## config.mk

```make
export PLATFORM = ihp-sg13g2
export DESIGN_NAME = fft_addr_gen_flat
export DESIGN_NICKNAME = d
export VERILOG_FILES = /design/src/rtl/fft_pkg.sv /design/src/rtl/fft_addr_gen_if.sv /design/src/rtl/fft_bfly_idx.sv /design/src/rtl/fft_addr_gen.sv /design/src/flat_wrapper.sv
export SDC_FILE = /design/constraint.sdc
export NUM_CORES = 1
export LEC_CHECK = 0
export ABC_CLOCK_PERIOD_IN_PS = 1350
export BUFFER_PORTS_ARGS = -buffer_cell sg13g2_buf_1
export CAP_MARGIN = 20
export CELL_PAD_IN_SITES_DETAIL_PLACEMENT = 1
export CELL_PAD_IN_SITES_GLOBAL_PLACEMENT = 1
export CORE_MARGIN = 20
export CORE_UTILIZATION = 45
export DETAILED_ROUTE_END_ITERATION = 8
export HOLD_SLACK_MARGIN = 0.03
export PLACE_DENSITY_LB_ADDON = 0.1
export RECOVER_POWER = 25
export SETUP_SLACK_MARGIN = 0.3
export SYNTH_ARGS = -nofsm -noshare
export SYNTH_HDL_FRONTEND = slang
export SYNTH_HIERARCHICAL = 1
export SYNTH_SLANG_ARGS = --single-unit
```

## constraint.sdc

```tcl
create_clock -name clk_i -period 1.35 [get_ports clk_i]
set_input_delay 0.135 -clock clk_i [delete_from_list [all_inputs] [get_ports clk_i]]
set_output_delay 0.135 -clock clk_i [all_outputs]
set_load 0.02 [all_outputs]
```

## src/rtl/fft_pkg.sv

```systemverilog
`default_nettype none
// ============================================================================
// fft_pkg : shared types and helpers for the FFT address generator
// Rev 1.0 : initial release
// ============================================================================
package fft_pkg;

    localparam int DEF_N_POINTS = 16;

    typedef enum logic [2:0] {
        ST_IDLE    = 3'd0,
        ST_READOUT = 3'd1,
        ST_LOAD    = 3'd2,
        ST_RD_A    = 3'd3,
        ST_RD_B    = 3'd4,
        ST_WAIT_WB = 3'd5,
        ST_WR_A    = 3'd6,
        ST_WR_B    = 3'd7
    } addr_gen_state_t;

    // Reverses the low 'width' bits of value; callers cast the result to their width.
    function automatic logic [31:0] bitrev(input logic [31:0] value, input int width);
        logic [31:0] rev;
        rev = '0;
        for (int i = 0; i < width; i++) begin
            rev[i] = value[width-1-i];
        end
        return rev;
    endfunction

endpackage
`default_nettype wire

```

## src/rtl/fft_addr_gen_if.sv

```systemverilog
`default_nettype none
// ============================================================================
// fft_addr_gen_if : control-FSM <-> address generator bundle
// Rev 1.0 : initial release
// ============================================================================
interface fft_addr_gen_if #(
    parameter int N_POINTS = 16
);
    localparam int ADDR_W = $clog2(N_POINTS);
    localparam int STG_W  = $clog2(ADDR_W);

    logic              start_i;
    logic              en_cnt_samples_i;
    logic              wr_mem_i;
    logic              en_cnt_rd_i;
    logic              read_ram_i;
    logic [ADDR_W-1:0] mem_addr_o;
    logic              mem_we_o;
    logic              wr_sel_o;
    logic [ADDR_W-2:0] tw_addr_o;
    logic [STG_W-1:0]  stage_o;
    logic              end_samples_o;
    logic              end_read_1_o;
    logic              end_read_2_o;
    logic              end_write_1_o;
    logic              end_algo_o;

    modport master (
        output start_i, en_cnt_samples_i, wr_mem_i, en_cnt_rd_i, read_ram_i,
        input  mem_addr_o, mem_we_o, wr_sel_o, tw_addr_o, stage_o,
        input  end_samples_o, end_read_1_o, end_read_2_o, end_write_1_o, end_algo_o
    );

    modport slave (
        input  start_i, en_cnt_samples_i, wr_mem_i, en_cnt_rd_i, read_ram_i,
        output mem_addr_o, mem_we_o, wr_sel_o, tw_addr_o, stage_o,
        output end_samples_o, end_read_1_o, end_read_2_o, end_write_1_o, end_algo_o
    );
endinterface
`default_nettype wire

```

## src/rtl/fft_bfly_idx.sv

```systemverilog
`default_nettype none
// ============================================================================
// fft_bfly_idx : radix-2 DIT butterfly operand and twiddle index (combinational)
// Rev 1.0 : initial release
// ============================================================================
module fft_bfly_idx #(
    parameter int ADDR_W = 4,
    parameter int STG_W  = 2
) (
    input  logic [STG_W-1:0]  stage,
    input  logic [ADDR_W-2:0] bfly,
    output logic [ADDR_W-1:0] addr_a,
    output logic [ADDR_W-1:0] addr_b,
    output logic [ADDR_W-2:0] tw
);
    logic [ADDR_W-1:0] j_ext;
    logic [ADDR_W-1:0] half;
    logic [ADDR_W-1:0] pos;

    // Operand A is j with a zero bit inserted at position 'stage'.
    always_comb begin
        j_ext  = {1'b0, bfly};
        half   = ADDR_W'(1) << stage;
        pos    = j_ext & (half - 1'b1);
        addr_a = ((j_ext >> stage) << (int'(stage) + 1)) | pos;
        addr_b = addr_a + half;
        tw     = (ADDR_W-1)'(pos << (ADDR_W - 1 - int'(stage)));
    end
endmodule
`default_nettype wire

```

## src/rtl/fft_addr_gen.sv

```systemverilog
`default_nettype none
// ============================================================================
// fft_addr_gen : FFT sample/result RAM address and sequence generator
// Build option FFT_ADDR_BITREV_EN: bit-reverse on LOAD instead of READOUT.
// Rev 1.0 : initial release
// ============================================================================
module fft_addr_gen
    import fft_pkg::*;
#(
    parameter int N_POINTS = DEF_N_POINTS
) (
    input  logic          clk_i,
    input  logic          rst_i,
    fft_addr_gen_if.slave bus
);
    localparam int ADDR_W = $clog2(N_POINTS);
    localparam int STG_W  = $clog2(ADDR_W);
    localparam int J_W    = ADDR_W - 1;
    localparam logic [ADDR_W-1:0] N_LAST = '1;
    localparam logic [J_W-1:0]    J_LAST = '1;
    localparam logic [STG_W-1:0]  S_LAST = STG_W'(ADDR_W - 1);

    addr_gen_state_t   state, state_nxt;
    logic [ADDR_W-1:0] n, n_nxt;
    logic [J_W-1:0]    j, j_nxt;
    logic [STG_W-1:0]  s, s_nxt;

    logic [ADDR_W-1:0] addr_nxt;
    logic              we_nxt, sel_nxt;
    logic [J_W-1:0]    tw_nxt;
    logic [STG_W-1:0]  stage_nxt;
    logic              es_nxt, er1_nxt, er2_nxt, ew1_nxt, algo_nxt;

    logic [ADDR_W-1:0] a_addr, b_addr, n_rev, ld_addr, rd_addr;
    logic [J_W-1:0]    tw_idx;
    logic              last_bfly;

    fft_bfly_idx #(
        .ADDR_W (ADDR_W),
        .STG_W  (STG_W)
    ) u_bfly_idx (
        .stage  (s),
        .bfly   (j),
        .addr_a (a_addr),
        .addr_b (b_addr),
        .tw     (tw_idx)
    );

    assign n_rev     = ADDR_W'(bitrev(32'(n), ADDR_W));
    assign last_bfly = (s == S_LAST) && (j == J_LAST);

`ifdef FFT_ADDR_BITREV_EN
    assign ld_addr = n_rev;
    assign rd_addr = n;
`else
    assign ld_addr = n;
    assign rd_addr = n_rev;
`endif

    always_ff @(posedge clk_i or posedge rst_i) begin
        if (rst_i) begin
            state <= ST_IDLE;
            n     <= '0;
            j     <= '0;
            s     <= '0;
        end else begin
            state <= state_nxt;
            n     <= n_nxt;
            j     <= j_nxt;
            s     <= s_nxt;
        end
    end

    // Outputs are computed from the current state and registered, so they
    // trail the state register by one cycle.
    always_comb begin
        state_nxt = state;
        n_nxt     = n;
        j_nxt     = j;
        s_nxt     = s;
        addr_nxt  = '0;
        we_nxt    = 1'b0;
        sel_nxt   = 1'b0;
        tw_nxt    = '0;
        stage_nxt = s;
        es_nxt    = 1'b0;
        er1_nxt   = 1'b0;
        er2_nxt   = 1'b0;
        ew1_nxt   = 1'b0;
        algo_nxt  = 1'b0;

        if (bus.start_i) begin
            state_nxt = ST_LOAD;
            n_nxt     = '0;
            j_nxt     = '0;
            s_nxt     = '0;
            stage_nxt = '0;
        end else begin
            case (state)
                ST_IDLE: begin
                    if (bus.read_ram_i) state_nxt = ST_READOUT;
                end
                ST_READOUT: begin
                    if (bus.read_ram_i) begin
                        addr_nxt = rd_addr;
                        n_nxt    = n + 1'b1;
                    end else begin
                        state_nxt = ST_IDLE;
                        n_nxt     = '0;
                    end
                end
                ST_LOAD: begin
                    if (bus.en_cnt_samples_i && bus.wr_mem_i) begin
                        we_nxt   = 1'b1;
                        addr_nxt = ld_addr;
                        n_nxt    = n + 1'b1;
                        if (n == N_LAST) begin
                            es_nxt    = 1'b1;
                            state_nxt = ST_RD_A;
                        end
                    end
                end
                ST_RD_A: begin
                    addr_nxt  = a_addr;
                    er1_nxt   = 1'b1;
                    tw_nxt    = tw_idx;
                    algo_nxt  = last_bfly;
                    state_nxt = ST_RD_B;
                end
                ST_RD_B: begin
                    addr_nxt  = b_addr;
                    er2_nxt   = 1'b1;
                    tw_nxt    = tw_idx;
                    algo_nxt  = last_bfly;
                    state_nxt = ST_WAIT_WB;
                end
                ST_WAIT_WB: begin
                    tw_nxt   = tw_idx;
                    algo_nxt = last_bfly;
                    if (bus.wr_mem_i && bus.en_cnt_rd_i) state_nxt = ST_WR_A;
                end
                ST_WR_A: begin
                    addr_nxt  = a_addr;
                    we_nxt    = 1'b1;
                    ew1_nxt   = 1'b1;
                    tw_nxt    = tw_idx;
                    algo_nxt  = last_bfly;
                    state_nxt = ST_WR_B;
                end
                ST_WR_B: begin
                    addr_nxt = b_addr;
                    we_nxt   = 1'b1;
                    sel_nxt  = 1'b1;
                    tw_nxt   = tw_idx;
                    algo_nxt = last_bfly;
                    j_nxt    = j + 1'b1;
                    if (last_bfly) begin
                        s_nxt     = '0;
                        state_nxt = ST_IDLE;
                    end else begin
                        if (j == J_LAST) s_nxt = s + 1'b1;
                        state_nxt = ST_RD_A;
                    end
                end
                default: state_nxt = ST_IDLE;
            endcase
        end
    end

    always_ff @(posedge clk_i or posedge rst_i) begin
        if (rst_i) begin
            bus.mem_addr_o    <= '0;
            bus.mem_we_o      <= 1'b0;
            bus.wr_sel_o      <= 1'b0;
            bus.tw_addr_o     <= '0;
            bus.stage_o       <= '0;
            bus.end_samples_o <= 1'b0;
            bus.end_read_1_o  <= 1'b0;
            bus.end_read_2_o  <= 1'b0;
            bus.end_write_1_o <= 1'b0;
            bus.end_algo_o    <= 1'b0;
        end else begin
            bus.mem_addr_o    <= addr_nxt;
            bus.mem_we_o      <= we_nxt;
            bus.wr_sel_o      <= sel_nxt;
            bus.tw_addr_o     <= tw_nxt;
            bus.stage_o       <= stage_nxt;
            bus.end_samples_o <= es_nxt;
            bus.end_read_1_o  <= er1_nxt;
            bus.end_read_2_o  <= er2_nxt;
            bus.end_write_1_o <= ew1_nxt;
            bus.end_algo_o    <= algo_nxt;
        end
    end
endmodule
`default_nettype wire
```

## src/flat_wrapper.sv

```systemverilog
// flat-port wrapper written by rule: the top's interface ports become plain ports
module fft_addr_gen_flat import fft_pkg::*;
#(
    parameter int N_POINTS = DEF_N_POINTS
)
  (clk_i, rst_i, bus_start_i, bus_en_cnt_samples_i, bus_wr_mem_i, bus_en_cnt_rd_i, bus_read_ram_i, bus_mem_addr_o, bus_mem_we_o, bus_wr_sel_o, bus_tw_addr_o, bus_stage_o, bus_end_samples_o, bus_end_read_1_o, bus_end_read_2_o, bus_end_write_1_o, bus_end_algo_o);
  fft_addr_gen_if #(.N_POINTS(N_POINTS)) bus_i ();
  input  logic clk_i;
  input  logic rst_i;
  input wire logic [$bits(bus_i.start_i)-1:0] bus_start_i;
  input wire logic [$bits(bus_i.en_cnt_samples_i)-1:0] bus_en_cnt_samples_i;
  input wire logic [$bits(bus_i.wr_mem_i)-1:0] bus_wr_mem_i;
  input wire logic [$bits(bus_i.en_cnt_rd_i)-1:0] bus_en_cnt_rd_i;
  input wire logic [$bits(bus_i.read_ram_i)-1:0] bus_read_ram_i;
  output wire logic [$bits(bus_i.mem_addr_o)-1:0] bus_mem_addr_o;
  output wire logic [$bits(bus_i.mem_we_o)-1:0] bus_mem_we_o;
  output wire logic [$bits(bus_i.wr_sel_o)-1:0] bus_wr_sel_o;
  output wire logic [$bits(bus_i.tw_addr_o)-1:0] bus_tw_addr_o;
  output wire logic [$bits(bus_i.stage_o)-1:0] bus_stage_o;
  output wire logic [$bits(bus_i.end_samples_o)-1:0] bus_end_samples_o;
  output wire logic [$bits(bus_i.end_read_1_o)-1:0] bus_end_read_1_o;
  output wire logic [$bits(bus_i.end_read_2_o)-1:0] bus_end_read_2_o;
  output wire logic [$bits(bus_i.end_write_1_o)-1:0] bus_end_write_1_o;
  output wire logic [$bits(bus_i.end_algo_o)-1:0] bus_end_algo_o;
  assign bus_i.start_i = bus_start_i;
  assign bus_i.en_cnt_samples_i = bus_en_cnt_samples_i;
  assign bus_i.wr_mem_i = bus_wr_mem_i;
  assign bus_i.en_cnt_rd_i = bus_en_cnt_rd_i;
  assign bus_i.read_ram_i = bus_read_ram_i;
  assign bus_mem_addr_o = bus_i.mem_addr_o;
  assign bus_mem_we_o = bus_i.mem_we_o;
  assign bus_wr_sel_o = bus_i.wr_sel_o;
  assign bus_tw_addr_o = bus_i.tw_addr_o;
  assign bus_stage_o = bus_i.stage_o;
  assign bus_end_samples_o = bus_i.end_samples_o;
  assign bus_end_read_1_o = bus_i.end_read_1_o;
  assign bus_end_read_2_o = bus_i.end_read_2_o;
  assign bus_end_write_1_o = bus_i.end_write_1_o;
  assign bus_end_algo_o = bus_i.end_algo_o;
  fft_addr_gen #(.N_POINTS(N_POINTS)) u_core (.clk_i(clk_i), .rst_i(rst_i), .bus(bus_i));
endmodule
```

* Yosys cells after proc, flatten, opt, wreduce, memory -nomap -nowiden
Cells that the tools add are included.
** Storage, ports and cells
- Register bits after elaboration :: 28
- Input bits :: 7
- Output and inout bits :: 16
- Logic and storage cells :: 98
** Cells by class
- Add/sub/neg operators :: 7
- Eq/ne operators :: 15
- Shift-type cells :: 4
- Multiplexer cells :: 42
- Bitwise logic cells :: 2
- Reduce and logical (&&, ||, !) cells :: 14
** Operators by type and width (number)
- 4-bit by 32-bit << shifter with 3-bit output :: 1
- 3-bit two-way mux :: 10
- 4-bit two-way mux :: 6
- 3-bit one-hot mux with 8 select lines :: 1
- 1-bit two-way mux :: 16
- 4-bit one-hot mux with 4 select lines :: 1
- 3-bit equality test, second input constant :: 5
- 2-bit two-way mux :: 6
- 3-bit by 2-bit != test with 1-bit output, second input constant :: 3
- 4-bit one-hot mux with 2 select lines :: 1
- 3-bit by 2-bit equality test with 1-bit output, second input constant :: 2
- 3-bit != test, second input constant :: 2
- 3-bit nonzero test :: 2
- 2-bit OR reduction :: 3
- 5-bit AND reduction :: 1
- 5-bit OR reduction :: 1
- 4-bit by 1-bit adder with 4-bit output, second input constant :: 1
- 4-bit adder :: 1
- 3-bit by 4-bit AND with 4-bit output :: 1
- 4-bit equality test, second input constant :: 1
- 4-bit bitwise OR :: 1
- 2-bit AND reduction :: 2
- 1-bit by 2-bit << shifter with 4-bit output, first input constant :: 1
- 4-bit by 3-bit << shifter with 4-bit output :: 1
- 12 further kinds :: 14

* Logic depth before layout (Yosys ltp)
Gate-level depths: netlist of the first run.
- Depth in word-level cells :: 7
- Gate-level depth with buffers :: 7
- Mapped depth without buffers :: 7

* Modules after synthesis
The synthesis of the first run kept the hierarchy.
** By module, submodules not included
- fft_addr_gen :: times used 1, cells each 152, area an instance 2612.4 um^2, sequential area each 1371.7 um^2
- fft_bfly_idx :: times used 1, cells each 23, area an instance 206.8 um^2, sequential area each 0.0 um^2

* Least setup slack after synthesis of the first run
OpenSTA, ideal clock, no wires.
- Path type :: reg2reg
- Start point :: reg u_core.state[0]
- End point :: reg u_core.n[2], in the netlist u_core/ld_addr[2]
- Setup time :: 0.119 ns
- Data arrival time :: 0.844 ns
- Required time :: 1.231 ns
- Path slack :: 0.387 ns
- Cell stages (with the launch flop) :: 7
- Buffers on the path :: 1
- Period minus slack after synthesis :: 0.963 ns
- Path through :: dfrbpq_1 buf_8 nand2b_2 nor3_2 nor2b_2 or4_1 nand3_1
** On the way
- Longest elaborated chain between the ends :: 3
- Elaborated cells between the ends (all ways) :: 7
- Those cells by class :: eq/ne (3); mux (2); reduce/logical (2)
** Ends and longest elaborated chain
- start: declaration :: line fft_addr_gen.sv:23 : addr_gen_state_t state, state_nxt;
- start signal: assignment :: line fft_addr_gen.sv:67 : state <= state_nxt;
- 3-bit by 2-bit equality test with 1-bit output / 3-bit by 1-bit equality test with 1-bit output (equally long branches) :: line fft_addr_gen.sv:99 : case (state)
- 4-bit one-hot mux with 2 select lines (tied with other cells) :: line fft_addr_gen.sv:99
- 4-bit two-way mux / 2-bit AND reduction (equally long branches)
- end signal: assignment :: line fft_addr_gen.sv:68 : n <= n_nxt;
- end: declaration :: line fft_addr_gen.sv:24 : logic [ADDR_W-1:0] n, n_nxt;
Parallel ways exist; a longest one is shown, timed or not.
A chain may end at the register's enable or synchronous reset.

* Worst setup path in the final report of the first run
- Start point :: reg u_core.s[1]
- End point :: reg, netlist name u_core/bus.mem_addr_o[2]
** On the way
- Longest elaborated chain between the ends :: 7
- Elaborated cells between the ends (all ways) :: 10
- Those cells by class :: add/sub (3); shift (3); mux (2); bitwise (2)
** Ends and longest elaborated chain
- start: declaration :: line fft_addr_gen.sv:26 : logic [STG_W-1:0] s, s_nxt;
- start signal: assignment :: line fft_addr_gen.sv:70 : s <= s_nxt;
- 1-bit by 2-bit << shifter with 4-bit output :: line fft_bfly_idx.sv:23 : half = ADDR_W'(1) << stage;
- 4-bit by 1-bit subtractor with 4-bit output :: line fft_bfly_idx.sv:24 : pos = j_ext & (half - 1'b1);
- 3-bit by 4-bit AND with 4-bit output :: line fft_bfly_idx.sv:24
- 4-bit bitwise OR (*) :: line fft_bfly_idx.sv:25 : addr_a = ((j_ext >> stage) << (int'(stage) + 1)) | pos;
- net u_core.a_addr[2] :: line fft_addr_gen.sv:34 : logic [ADDR_W-1:0] a_addr, b_addr, n_rev, ld_addr, rd_addr;
- 4-bit adder :: line fft_bfly_idx.sv:26 : addr_b = addr_a + half;
- 4-bit one-hot mux with 4 select lines (*) :: line fft_addr_gen.sv:99
- 4-bit two-way mux (*) :: line fft_addr_gen.sv:92 : if (bus.start_i) begin
- net u_core.addr_nxt[2] :: line fft_addr_gen.sv:28 : logic [ADDR_W-1:0] addr_nxt;
The timed path passes the listed nets; every way through them passes the cells marked *.

==> results of run 1 <==
## placed cells by master (no fill, tap or decap), drive strengths merged, types with 3 or more instances in the layout
| cell | count |
|---|---|
| nand2 | 13 |
| nand2b | 3 |
| o21ai | 11 |
| dfrbpq | 28 |
| xor2 | 3 |
| a21oi | 9 |
| a21o | 3 |
| nor2b | 14 |
| xnor2 | 3 |
| nand3 | 12 |
| nor2 | 20 |
| mux2 | 7 |
| buf | 65 |
| and2 | 8 |
| nor3 | 5 |
| inv | 10 |
| a22oi | 10 |
## area by class of cell
type	instances	area, µm²
inverter	10	56.25
fill	410	2622
sequential	28	1392
clock buffer	5	72.58
timing repair buffer	60	497.1
multi-input combinational	129	1312
## state kept, by name, summed over array words and instances (netlist names)
register                  count
u_core/ld_addr                4
u_core/state                  3
u_core/bus.end_samples_o      1
u_core/bus.end_write_1_o      1
u_core/s                      2
u_core/bus.end_read_2_o       1
u_core/bus.mem_we_o           1
u_core/bus.end_algo_o         1
u_core/bus.tw_addr_o          3
u_core/j                      3
u_core/bus.stage_o            2
u_core/bus.end_read_1_o       1
u_core/bus.mem_addr_o         4
u_core/bus.wr_sel_o           1
## per-layer routing
metal | vias to the layer above | routed length [µm] | share of wire | track usage
Metal5 | - | 0 | 0 | 0
Metal4 | 0 | 85 | 0.015 | 0
Metal3 | 24 | 2521 | 0.43 | 0.08712
Metal2 | 666 | 3220 | 0.55 | 0.1337
Metal1 | 736 | - | - | -
## power breakdown
| group | switching [mW] | internal, mW | total (mW) |
|---|---|---|---|
| registers | 0.0723 | 1.27 | 1.34 |
| clock network | 0.166 | 0.137 | 0.303 |
| logic | 0.313 | 0.244 | 0.557 |
| total | 0.551 | 1.65 | 2.20 |
## metrics by stage
step           cell area, µm²    util  setup WS, ps  instances  power, mW
3_3_place_gp             3023  0.5079         203.5        210      1.810
4_1_cts                  3135  0.5268         232.6        217      2.152
3_5_place_dp             3023  0.5079         225.2        210      1.829
2_1_floorplan            2820       -         386.6        175      1.735
5_1_grt                  3329  0.5595         215.0        232      2.297
6_report                 3329  0.5595         307.1        232      2.199
## cell families (layout without fill, tap and decap cells)
logic type / count (synthesis) / count (layout)
AO/OA/AOI/OAI: 33 / 33
XOR/XNOR: 6 / 6
buffers and inverters: 18 / 75
flip-flops: 28 / 28
AND/OR/NAND/NOR: 83 / 83
multiplexers: 7 / 7
## path summary, 6_finish.rpt
kind	from	end	slack [ps]
setup / recovery	u_core/s[1]	u_core/bus.mem_addr_o[2]	310
hold / removal	bus_start_i	u_core/bus.end_samples_o	130
setup reg to reg	u_core/s[1]	u_core/bus.mem_addr_o[2]	310
hold reg to reg	u_core/state[1]	u_core/bus.end_read_2_o	330
max in group asynchronous	rst_i	u_core/ld_addr[3]	760
min in group asynchronous	rst_i	u_core/j[0]	290
## repair_timing
| action | 4_1_cts | 5_1_grt |
|---|---|---|
| setup buffers | 2 | 15 |
| endpoints found under the setup margin | 16 | 14 |
| cloned | 0 | 0 |
| resized for setup | 9 | 22 |
| endpoints found under the hold margin | 0 | 0 |
| pin swaps | 1 | 9 |
==> impl_metrics.json, run 1 <==
{
  "outcome": "complete, no violations",
  "wl_per_cell_um": 25.12,
  "critPathKind": "flip-flop to flip-flop",
  "start_kind": "flip-flop",
  "setup_viol": 0,
  "clock-skew-final_ps": 7.822,
  "die_h_um": 119.2,
  "netlist_top_cells_area": "dfrbpq_1 (49%), nor2_1 (4.9%), mux2_1 (4.5%), nor2b_1 (4.2%), nand3_1 (3.9%)",
  "antenna_left": 0,
  "synth_comb_area_leader": "simple AND/OR/NAND/NOR gates",
  "rsz0062_at_grt": "true",
  "timing.final.crit_share": 0.7725,
  "dieArea_um2": 14200,
  "die_width_um": 119.2,
  "holdPathStages": 2,
  "required_ps": 1420,
  "leakage_nw": 156.5,
  "fmax_ghz": 0.9589,
  "report.final.slew_viol_count": 0,
  "crit_path_frequent_cell": "a22oi_1",
  "drc": 0,
  "grt.total_usage": 0.05373,
  "n_antenna_cell": 0,
  "via_count": 1426,
  "hold_ws_ps": 131.1,
  "yosysWarnings": 5,
  "antenna_found_initial": 0,
  "power_density_nw_per_um2": 660.6,
  "grt_pass1_wl_um": 8524,
  "ys_top_cells_by_count": "dfrbpq_1 (28), nor2_1 (19), nand2_1 (13), nor2b_1 (13), nand3_1 (12)",
  "cts_made_buffers": 5,
  "clkSinkCount": 28,
  "relSlewSlack": 0.9061,
  "hpwl_um": 4198,
  "synth.distinct_cells": 29,
  "h-tree-depth": 2,
  "synth_most_common_cell": "dfrbpq_1",
  "cp-end-kind": "flip-flop",
  "cp_num_buf_inv": 0,
  "grt_max_degree": 9,
  "synth-xor-area-share": 0.03089,
  "grt_pass1_vias": 1410,
  "fanout_violations": 0,
  "seq_area_frac_synth": 0.4866,
  "n_tap_cell": 0,
  "start_util": 0.4738,
  "syn-num-nets": 182,
  "finalSetupTns_ps": 0,
  "peakVddDrop_mv": 5.916,
  "slowest_stage": "dfrbpq_2",
  "synth_area_leader_cell": "dfrbpq_1",
  "hold_viol": 0,
  "tightestPinTransition_ps": 235.3,
  "synthMuxAreaShare": 0.04505,
  "hold_buffers": 0,
  "synth_seq_cells": 28,
  "crit_path_cell_trace": "nand2_2, o21ai_1, mux2_1, a22oi_1, a22oi_1, a21oi_2, nor2_1",
  "netlist_instances": 175,
  "wl_um": 5827,
  "fin_nets": 241,
  "cts_root_buf": "buf_4",
  "top_level_ports": 23,
  "path_depth": 7,
  "cp_slowest_stage_delay_ps": 230,
  "routed_via_density": 6.147,
  "syn-cell-area_um2": 2820,
  "tritoncts": "built",
  "crit_family": "compound AO/OA/AOI/OAI gates",
  "cp_max_fo": 6,
  "drtPass1Iterations": 4,
  "cts.reportedPaths.clkPinSlew_ps": 50,
  "port_buffers": 22,
  "rr_worst_depth": 7,
  "num_rows": 20,
  "clk_latency_ps": 200,
  "final_layout_size_suffix_gt1_frac": 0.1509,
  "synthFlopType": "dfrbpq_1",
  "area_delta_synth_final_pct": 18.08,
  "grt-ovfl-total": 0,
  "drt-initial-drc-count": 49,
  "hp-class": "input pin to flip-flop",
  "synth_top_area_frac": 0.4866,
  "maxCapViolations": 0,
  "core_area_um2": 5951,
  "gp_congestion": 0.4769,
  "cts_max_path_buffers": 2,
  "syn_avg_cell_area_um2": 16.11,
  "worstPathArrival_ps": 1110,
  "synthSimpleGateAreaFrac": 0.2613,
  "min_period_ps": 1043,
  "synth_compound_area_frac": 0.1183
}
Power figures use the tool's default switching activity.
==> run 2, diff against run 1 <==
--- a/config.mk
+++ b/config.mk
@@ -5,13 +5,14 @@
 export SDC_FILE = /design/constraint.sdc
 export NUM_CORES = 1
 export LEC_CHECK = 0
-export ABC_CLOCK_PERIOD_IN_PS = 1350
+export ABC_AREA = 1
+export ABC_CLOCK_PERIOD_IN_PS = 800
 export BUFFER_PORTS_ARGS = -buffer_cell sg13g2_buf_1
 export CAP_MARGIN = 20
 export CELL_PAD_IN_SITES_DETAIL_PLACEMENT = 1
 export CELL_PAD_IN_SITES_GLOBAL_PLACEMENT = 1
 export CORE_MARGIN = 20
-export CORE_UTILIZATION = 45
+export CORE_UTILIZATION = 40
 export DETAILED_ROUTE_END_ITERATION = 8
 export HOLD_SLACK_MARGIN = 0.03
 export PLACE_DENSITY_LB_ADDON = 0.1
==> constraint.sdc (replaced) <==
create_clock -name clk_i -period 0.8 [get_ports clk_i]
set_input_delay 0.08 -clock clk_i [delete_from_list [all_inputs] [get_ports clk_i]]
set_output_delay 0.08 -clock clk_i [all_outputs]
set_load 0.02 [all_outputs]
==> run 2 against run 1 <==
Total power increased by 91%. Wire length up 13%. The run now ends with negative setup slack unresolved. Synthesized area is 5.3% lower. Sequential power is 68% higher. Die area increased by 4.3%.
==> impl_metrics.json, run 2 <==
{
  "outcome": "finished, violations left",
  "failed_checks": "negative setup slack",
  "start_kind": "flip-flop",
  "drt-initial-drc-count": 51,
  "syn-num-nets": 189,
  "hp-class": "input pin to flip-flop",
  "grt-ovfl-total": 0,
  "syn-cell-area_um2": 2671,
  "synth_most_common_cell": "nand2_1",
  "gp_congestion": 0.4651,
  "hold_viol": 0,
  "yosysWarnings": 5,
  "layout_common_cells": "buf_1 (56), nand2_1 (27), buf_8 (20), nand2_2 (16), nand3_1 (16)",
  "report.final.slew_viol_count": 0,
  "peakVddDrop_mv": 19.11,
  "synthFlopType": "dfrbpq_1",
  "top_level_ports": 23,
  "cts_made_buffers": 5,
  "min_period_ps": 996.5,
  "h-tree-depth": 2,
  "n_antenna_cell": 0,
  "wl_per_cell_um": 24.31,
  "rsz0062_at_grt": "true",
  "start_util": 0.4355,
  "worstPathArrival_ps": 1080,
  "relSlewSlack": 0.9117,
  "clkSinkCount": 28,
  "grt_pass1_wl_um": 9655,
  "wirelength_metal2_um": 3814,
  "area_delta_synth_final_pct": 44.16,
  "metal3WireLength_um": 2592,
  "hpwl_um": 4328,
  "core_area_um2": 6133,
  "critPathKind": "flip-flop to flip-flop",
  "timing.final.crit_share": 1.246,
  "cp-end-kind": "flip-flop",
  "leakage_nw": 140.8,
  "seq_area_frac_synth": 0.5136,
  "clock-skew-final_ps": 5.270,
  "syn_avg_cell_area_um2": 14.67,
  "grt_max_degree": 9,
  "synth.distinct_cells": 22,
  "maxCapViolations": 0,
  "fin_nets": 277,
  "final_common_cell": "buf_1",
  "cts_max_path_buffers": 2,
  "fmax_ghz": 1.003,
  "required_ps": 880,
  "drtPass1Iterations": 4,
  "tritoncts": "built",
  "hold_ws_ps": 142.1,
  "fanout_violations": 0,
  "tightestPinTransition_ps": 221.3,
  "synth_seq_cells": 28,
  "clk_latency_ps": 200,
  "num_rows": 20,
  "dpl_worst_slack_ps": -192.3,
  "routed_via_density": 5.696,
  "wl_um": 6564,
  "cts_root_buf": "buf_4",
  "finalSetupTns_ps": -2533,
  "port_buffers": 22,
  "setup_viol": 19,
  "drc": 0,
  "cp_max_fo": 4,
  "wl_metal4_um": 157,
  "grt_pass1_vias": 1486,
  "netlist_top_cells_area": "dfrbpq_1 (51%), nand2_1 (10%), nor2_1 (5.7%), nand3_1 (5.4%), inv_1 (3.5%)",
  "die_h_um": 121.7,
  "power_density_nw_per_um2": 1093,
  "synth_area_leader_cell": "dfrbpq_1",
  "grt.total_usage": 0.05953,
  "via_count": 1538,
  "antenna_left": 0,
  "worst_slack_ps": -196.5,
  "cts.reportedPaths.clkPinSlew_ps": 50,
  "final_layout_size_suffix_gt1_frac": 0.3556,
  "netlist_instances": 182,
  "antenna_found_initial": 0,
  "synth_top_area_frac": 0.5136,
  "ys_top_cells_by_count": "nand2_1 (37), dfrbpq_1 (28), nor2_1 (21), inv_1 (17), nand3_1 (16)",
  "dieArea_um2": 14810,
  "die_width_um": 121.7,
  "n_tap_cell": 0
}
[run 2: changes by cell type in the layout (fill, tap and decap cells not counted), moves of 8 or more]
cell,delta
buf_8,+17
nor2_1,-9
nand2_2,+15
and2_1,-8
nor2_2,+12
nand2_1,+15
[run 2: final timing paths]
kind                            startpoint                       end  slack (ps)  cells after the start
max in group asynchronous            rst_i               u_core/j[2]         350                      3
max                        u_core/state[1]         u_core/ld_addr[3]        -200                      7
min in group asynchronous            rst_i  u_core/bus.mem_addr_o[3]         240                      2
max reg2reg                u_core/state[1]         u_core/ld_addr[3]        -200                      7
min                            bus_start_i       u_core/bus.mem_we_o         140                      3
min reg2reg                    u_core/j[2]               u_core/j[2]         350                      2
[run 2: where the power goes]
group / total [mW] / switching [mW] / internal (mW)
logic: 1.39 / 0.790 / 0.598
clock network: 0.570 / 0.310 / 0.260
registers: 2.25 / 0.110 / 2.14
total: 4.21 / 1.21 / 3.00
[run 2: routing by layer]
layer / GRT usage / share of wire
Metal3: 0.08567 / 0.39
Metal5: 0 / 0
Metal4: 0 / 0.024
Metal2: 0.1619 / 0.58
[run 2: timing repair]
item / 4_1_cts / 5_1_grt
resized for setup: 51 / 31
endpoints found under the setup margin: 44 / 44
setup buffers: 14 / 12
pin swaps: 8 / 14
hold buffers: 0 / 0
[run 2: worst max-delay path: stages (launching register included)]
cell      delay, ps
dfrbpq_2        230
inv_4            40
nor3_2          150
buf_1           110
o21ai_1         130
nor2_1          120
nand2_2          60
nand2_2          30
[run 2: area by class of cell]
cell class                      instances  area, µm²
Multi-Input combinational cell        128       1239
Fill cell                             424       2283
Sequential cell                        28       1397
Timing Repair Buffer                   85      968.9
Clock buffer                            7      87.09
Inverter                               22      157.9
[run 2: stage by stage]
stage,util,cell area [µm²],std cells,power [mW]
floorplan,-,2714,182,2.880
global placement,0.5074,3112,237,3.169
detailed placement,0.5074,3112,237,3.217
CTS,0.5929,3636,258,4.022
global route,0.6278,3850,270,4.396
finish,0.6278,3850,270,4.207
[run 2: cell families after synthesis]
group                  after synthesis  share of synthesized area
AO/OA/AOI/OAI                       28                     0.1032
XOR/XNOR                             3                    0.01631
buffers and inverters               26                    0.06658
flip-flops                          28                     0.5136
AND/OR/NAND/NOR                     97                     0.3003
==> run 3, diff against run 2 <==
==> constraint.sdc (replaced) <==
create_clock -name clk_i -period 0.8 [get_ports clk_i]
set_input_delay 0.24 -clock clk_i [delete_from_list [all_inputs] [get_ports clk_i]]
set_output_delay 0.24 -clock clk_i [all_outputs]
set_load 0.02 [all_outputs]
==> run 3 against run 2 <==
The flow still finishes with violations (negative setup slack). Final area is 0.19% lower. Via count is 0.52% lower. Register-to-register slack better by 60 ps. Clock skew is 0.75 ps lower. Worst setup slack better by 56 ps. Critical endpoint is now u_core/state[0]. First-iteration DRC count is 47% higher. Critical path type unchanged.
==> impl_metrics.json, run 3 (synthesis gave the netlist of run 2 again) <==
{
  "grt_max_degree": 9,
  "routed_via_density": 5.625,
  "rsz0062_at_grt": "true",
  "die_h_um": 121.7,
  "worst_slack_ps": -140.9,
  "clock-skew-final_ps": 4.516,
  "cp_num_buf_inv": 2,
  "power_frac_comb": 0.321,
  "holdPathStages": 2,
  "dieArea_um2": 14810,
  "dp_cells": 242,
  "failed_checks": "negative setup slack",
  "leakage_nw": 142.0,
  "r2r_slack_ps": -140,
  "wl_metal4_um": 149,
  "required_ps": 890,
  "cp_slowest_stage_delay_ps": 220,
  "tightestPinTransition_ps": 219.9,
  "grt_pass1_vias": 1556,
  "grt-ovfl-total": 0,
  "n_antenna_cell": 0,
  "grt.total_usage": 0.05847,
  "crit_family": "simple AND/OR/NAND/NOR gates",
  "antenna_found_initial": 0,
  "die_width_um": 121.7,
  "gp_congestion": 0.4715,
  "maxCapViolations": 0,
  "cts_root_buf": "buf_4",
  "clkPwrFrac": 0.134,
  "hp-class": "flip-flop to flip-flop",
  "port_buffers": 22,
  "hold_viol": 0,
  "drt-initial-drc-count": 75,
  "start_util": 0.4355,
  "metal3WireLength_um": 2268,
  "core_area_um2": 6133,
  "layout.cells.non_filler": 272,
  "hp-start": "u_core/j[2]",
  "fmax_ghz": 1.063,
  "worstPathArrival_ps": 1030,
  "crit_path_frequent_cell": "nand2_1",
  "clk_latency_ps": 200,
  "relSlewSlack": 0.9123,
  "outcome": "finished, violations left",
  "hold_end": "u_core/j[2]",
  "peakVddDrop_mv": 15.71,
  "grt_pass1_wl_um": 9532,
  "h-tree-depth": 2,
  "wirelength_metal2_um": 3774,
  "hold_buffers": 0,
  "cp-end-kind": "flip-flop",
  "rr_worst_depth": 9,
  "final_common_cell": "buf_1",
  "tritoncts": "built",
  "drc": 0,
  "regToRegEndpoint": "u_core/state[0]",
  "antenna_left": 0,
  "swShare": 0.2805,
  "cts_made_buffers": 5,
  "cts_max_path_buffers": 2,
  "slowest_stage": "dfrbpq_2",
  "n_tap_cell": 0,
  "wl_per_cell_um": 22.76,
  "num_rows": 20,
  "min_period_ps": 940.9,
  "r2r-start": "u_core/state[1]",
  "crit_path_cell_trace": "inv_4, buf_1, nand2_1, o21ai_1, nor2_1, nand2_2, nand2_2, nand2_1, nand2_1",
  "internal_power_mw": 2.956,
  "report.final.slew_viol_count": 0,
  "top_level_ports": 23,
  "final_core_util": 0.6266,
  "power_density_nw_per_um2": 1069,
  "critPathKind": "flip-flop to flip-flop",
  "finish.instance_area_um2": 3843,
  "fin_nets": 279,
  "drtPass1Iterations": 4,
  "timing.final.crit_share": 1.176,
  "clkSinkCount": 28,
  "cp_max_fo": 4,
  "layout_common_cells": "buf_1 (59), nand2_1 (31), buf_8 (18), dfrbpq_1 (17), nand3_1 (16)",
  "setup_viol": 22,
  "cts.reportedPaths.clkPinSlew_ps": 50,
  "seq_power_share": 0.545,
  "area_delta_synth_final_pct": 43.89,
  "switchingPower_mw": 1.152,
  "start_kind": "flip-flop",
  "via_count": 1530,
  "power_mw": 4.108,
  "place_area_um2": 3228,
  "wl_um": 6192,
  "dpl_worst_slack_ps": -132.1,
  "hpwl_um": 4498,
  "fanout_violations": 0,
  "final_layout_size_suffix_gt1_frac": 0.3272
}
[run 3: final cells by class]
cell class	count	area [µm²]
flip-flops and latches	28	1392
repair buffers	87	988.8
inverters	22	154.2
clock buffers	7	87.09
multi-input cells	128	1221
fillers	418	2290
[run 3: worst reg2reg max path, stage delays in order (launching register included)]
cell      delay [ps]
dfrbpq_2         220
inv_4             30
buf_1             70
nand2_1          110
o21ai_1          130
nor2_1            60
nand2_2           60
nand2_2           60
nand2_1           40
nand2_1           40
[run 3: power by group through the flow]
stage          Clock (mW)  Combinational [mW]  Sequential (mW)
2_1_floorplan           0               0.637             2.29
3_3_place_gp            0               0.998             2.24
3_5_place_dp            0                1.04             2.25
4_1_cts             0.568                1.23             2.23
5_1_grt             0.612                1.43             2.25
6_report            0.550                1.32             2.24
[run 3: timing repair]
| action | 4_1_cts | 5_1_grt |
|---|---|---|
| setup endpoints to repair | 49 | 48 |
| cloned | 0 | 0 |
| hold endpoints to repair | 0 | 0 |
| setup buffers | 13 | 10 |
| resized for setup | 52 | 15 |
| pin swaps | 12 | 13 |
[run 3: per-layer routing]
layer   up-vias  share of wire  global-route usage
Metal1      790              -                   -
Metal2      710           0.61              0.1632
Metal3       30           0.37             0.07897
Metal4        0          0.024            0.002611
Metal5        -              0                   0
[run 3: how the worst max path moves through the flow]
stage	startpoint	to	slack [ps]	cells past startpoint
after floorplan	bus_en_cnt_samples_i	u_core/ld_addr[0]	-40	6
after global placement	bus_wr_mem_i	u_core/ld_addr[3]	-90	7
after detailed placement	u_core/state[1]	u_core/bus.mem_addr_o[1]	-130	6
after CTS	u_core/state[1]	u_core/ld_addr[2]	-130	6
after global routing	u_core/state[1]	u_core/state[0]	-240	9
final	u_core/state[1]	u_core/state[0]	-140	9
[run 3: per-stage QoR]
step / setup TNS (ps) / hold slack, ps
finish: -2153 / 351.9
global placement: -1016 / 326.9
detailed placement: -1601 / 334.7
global route: -3695 / 367.2
floorplan: -175.6 / 300.1
CTS: -1665 / 295.6
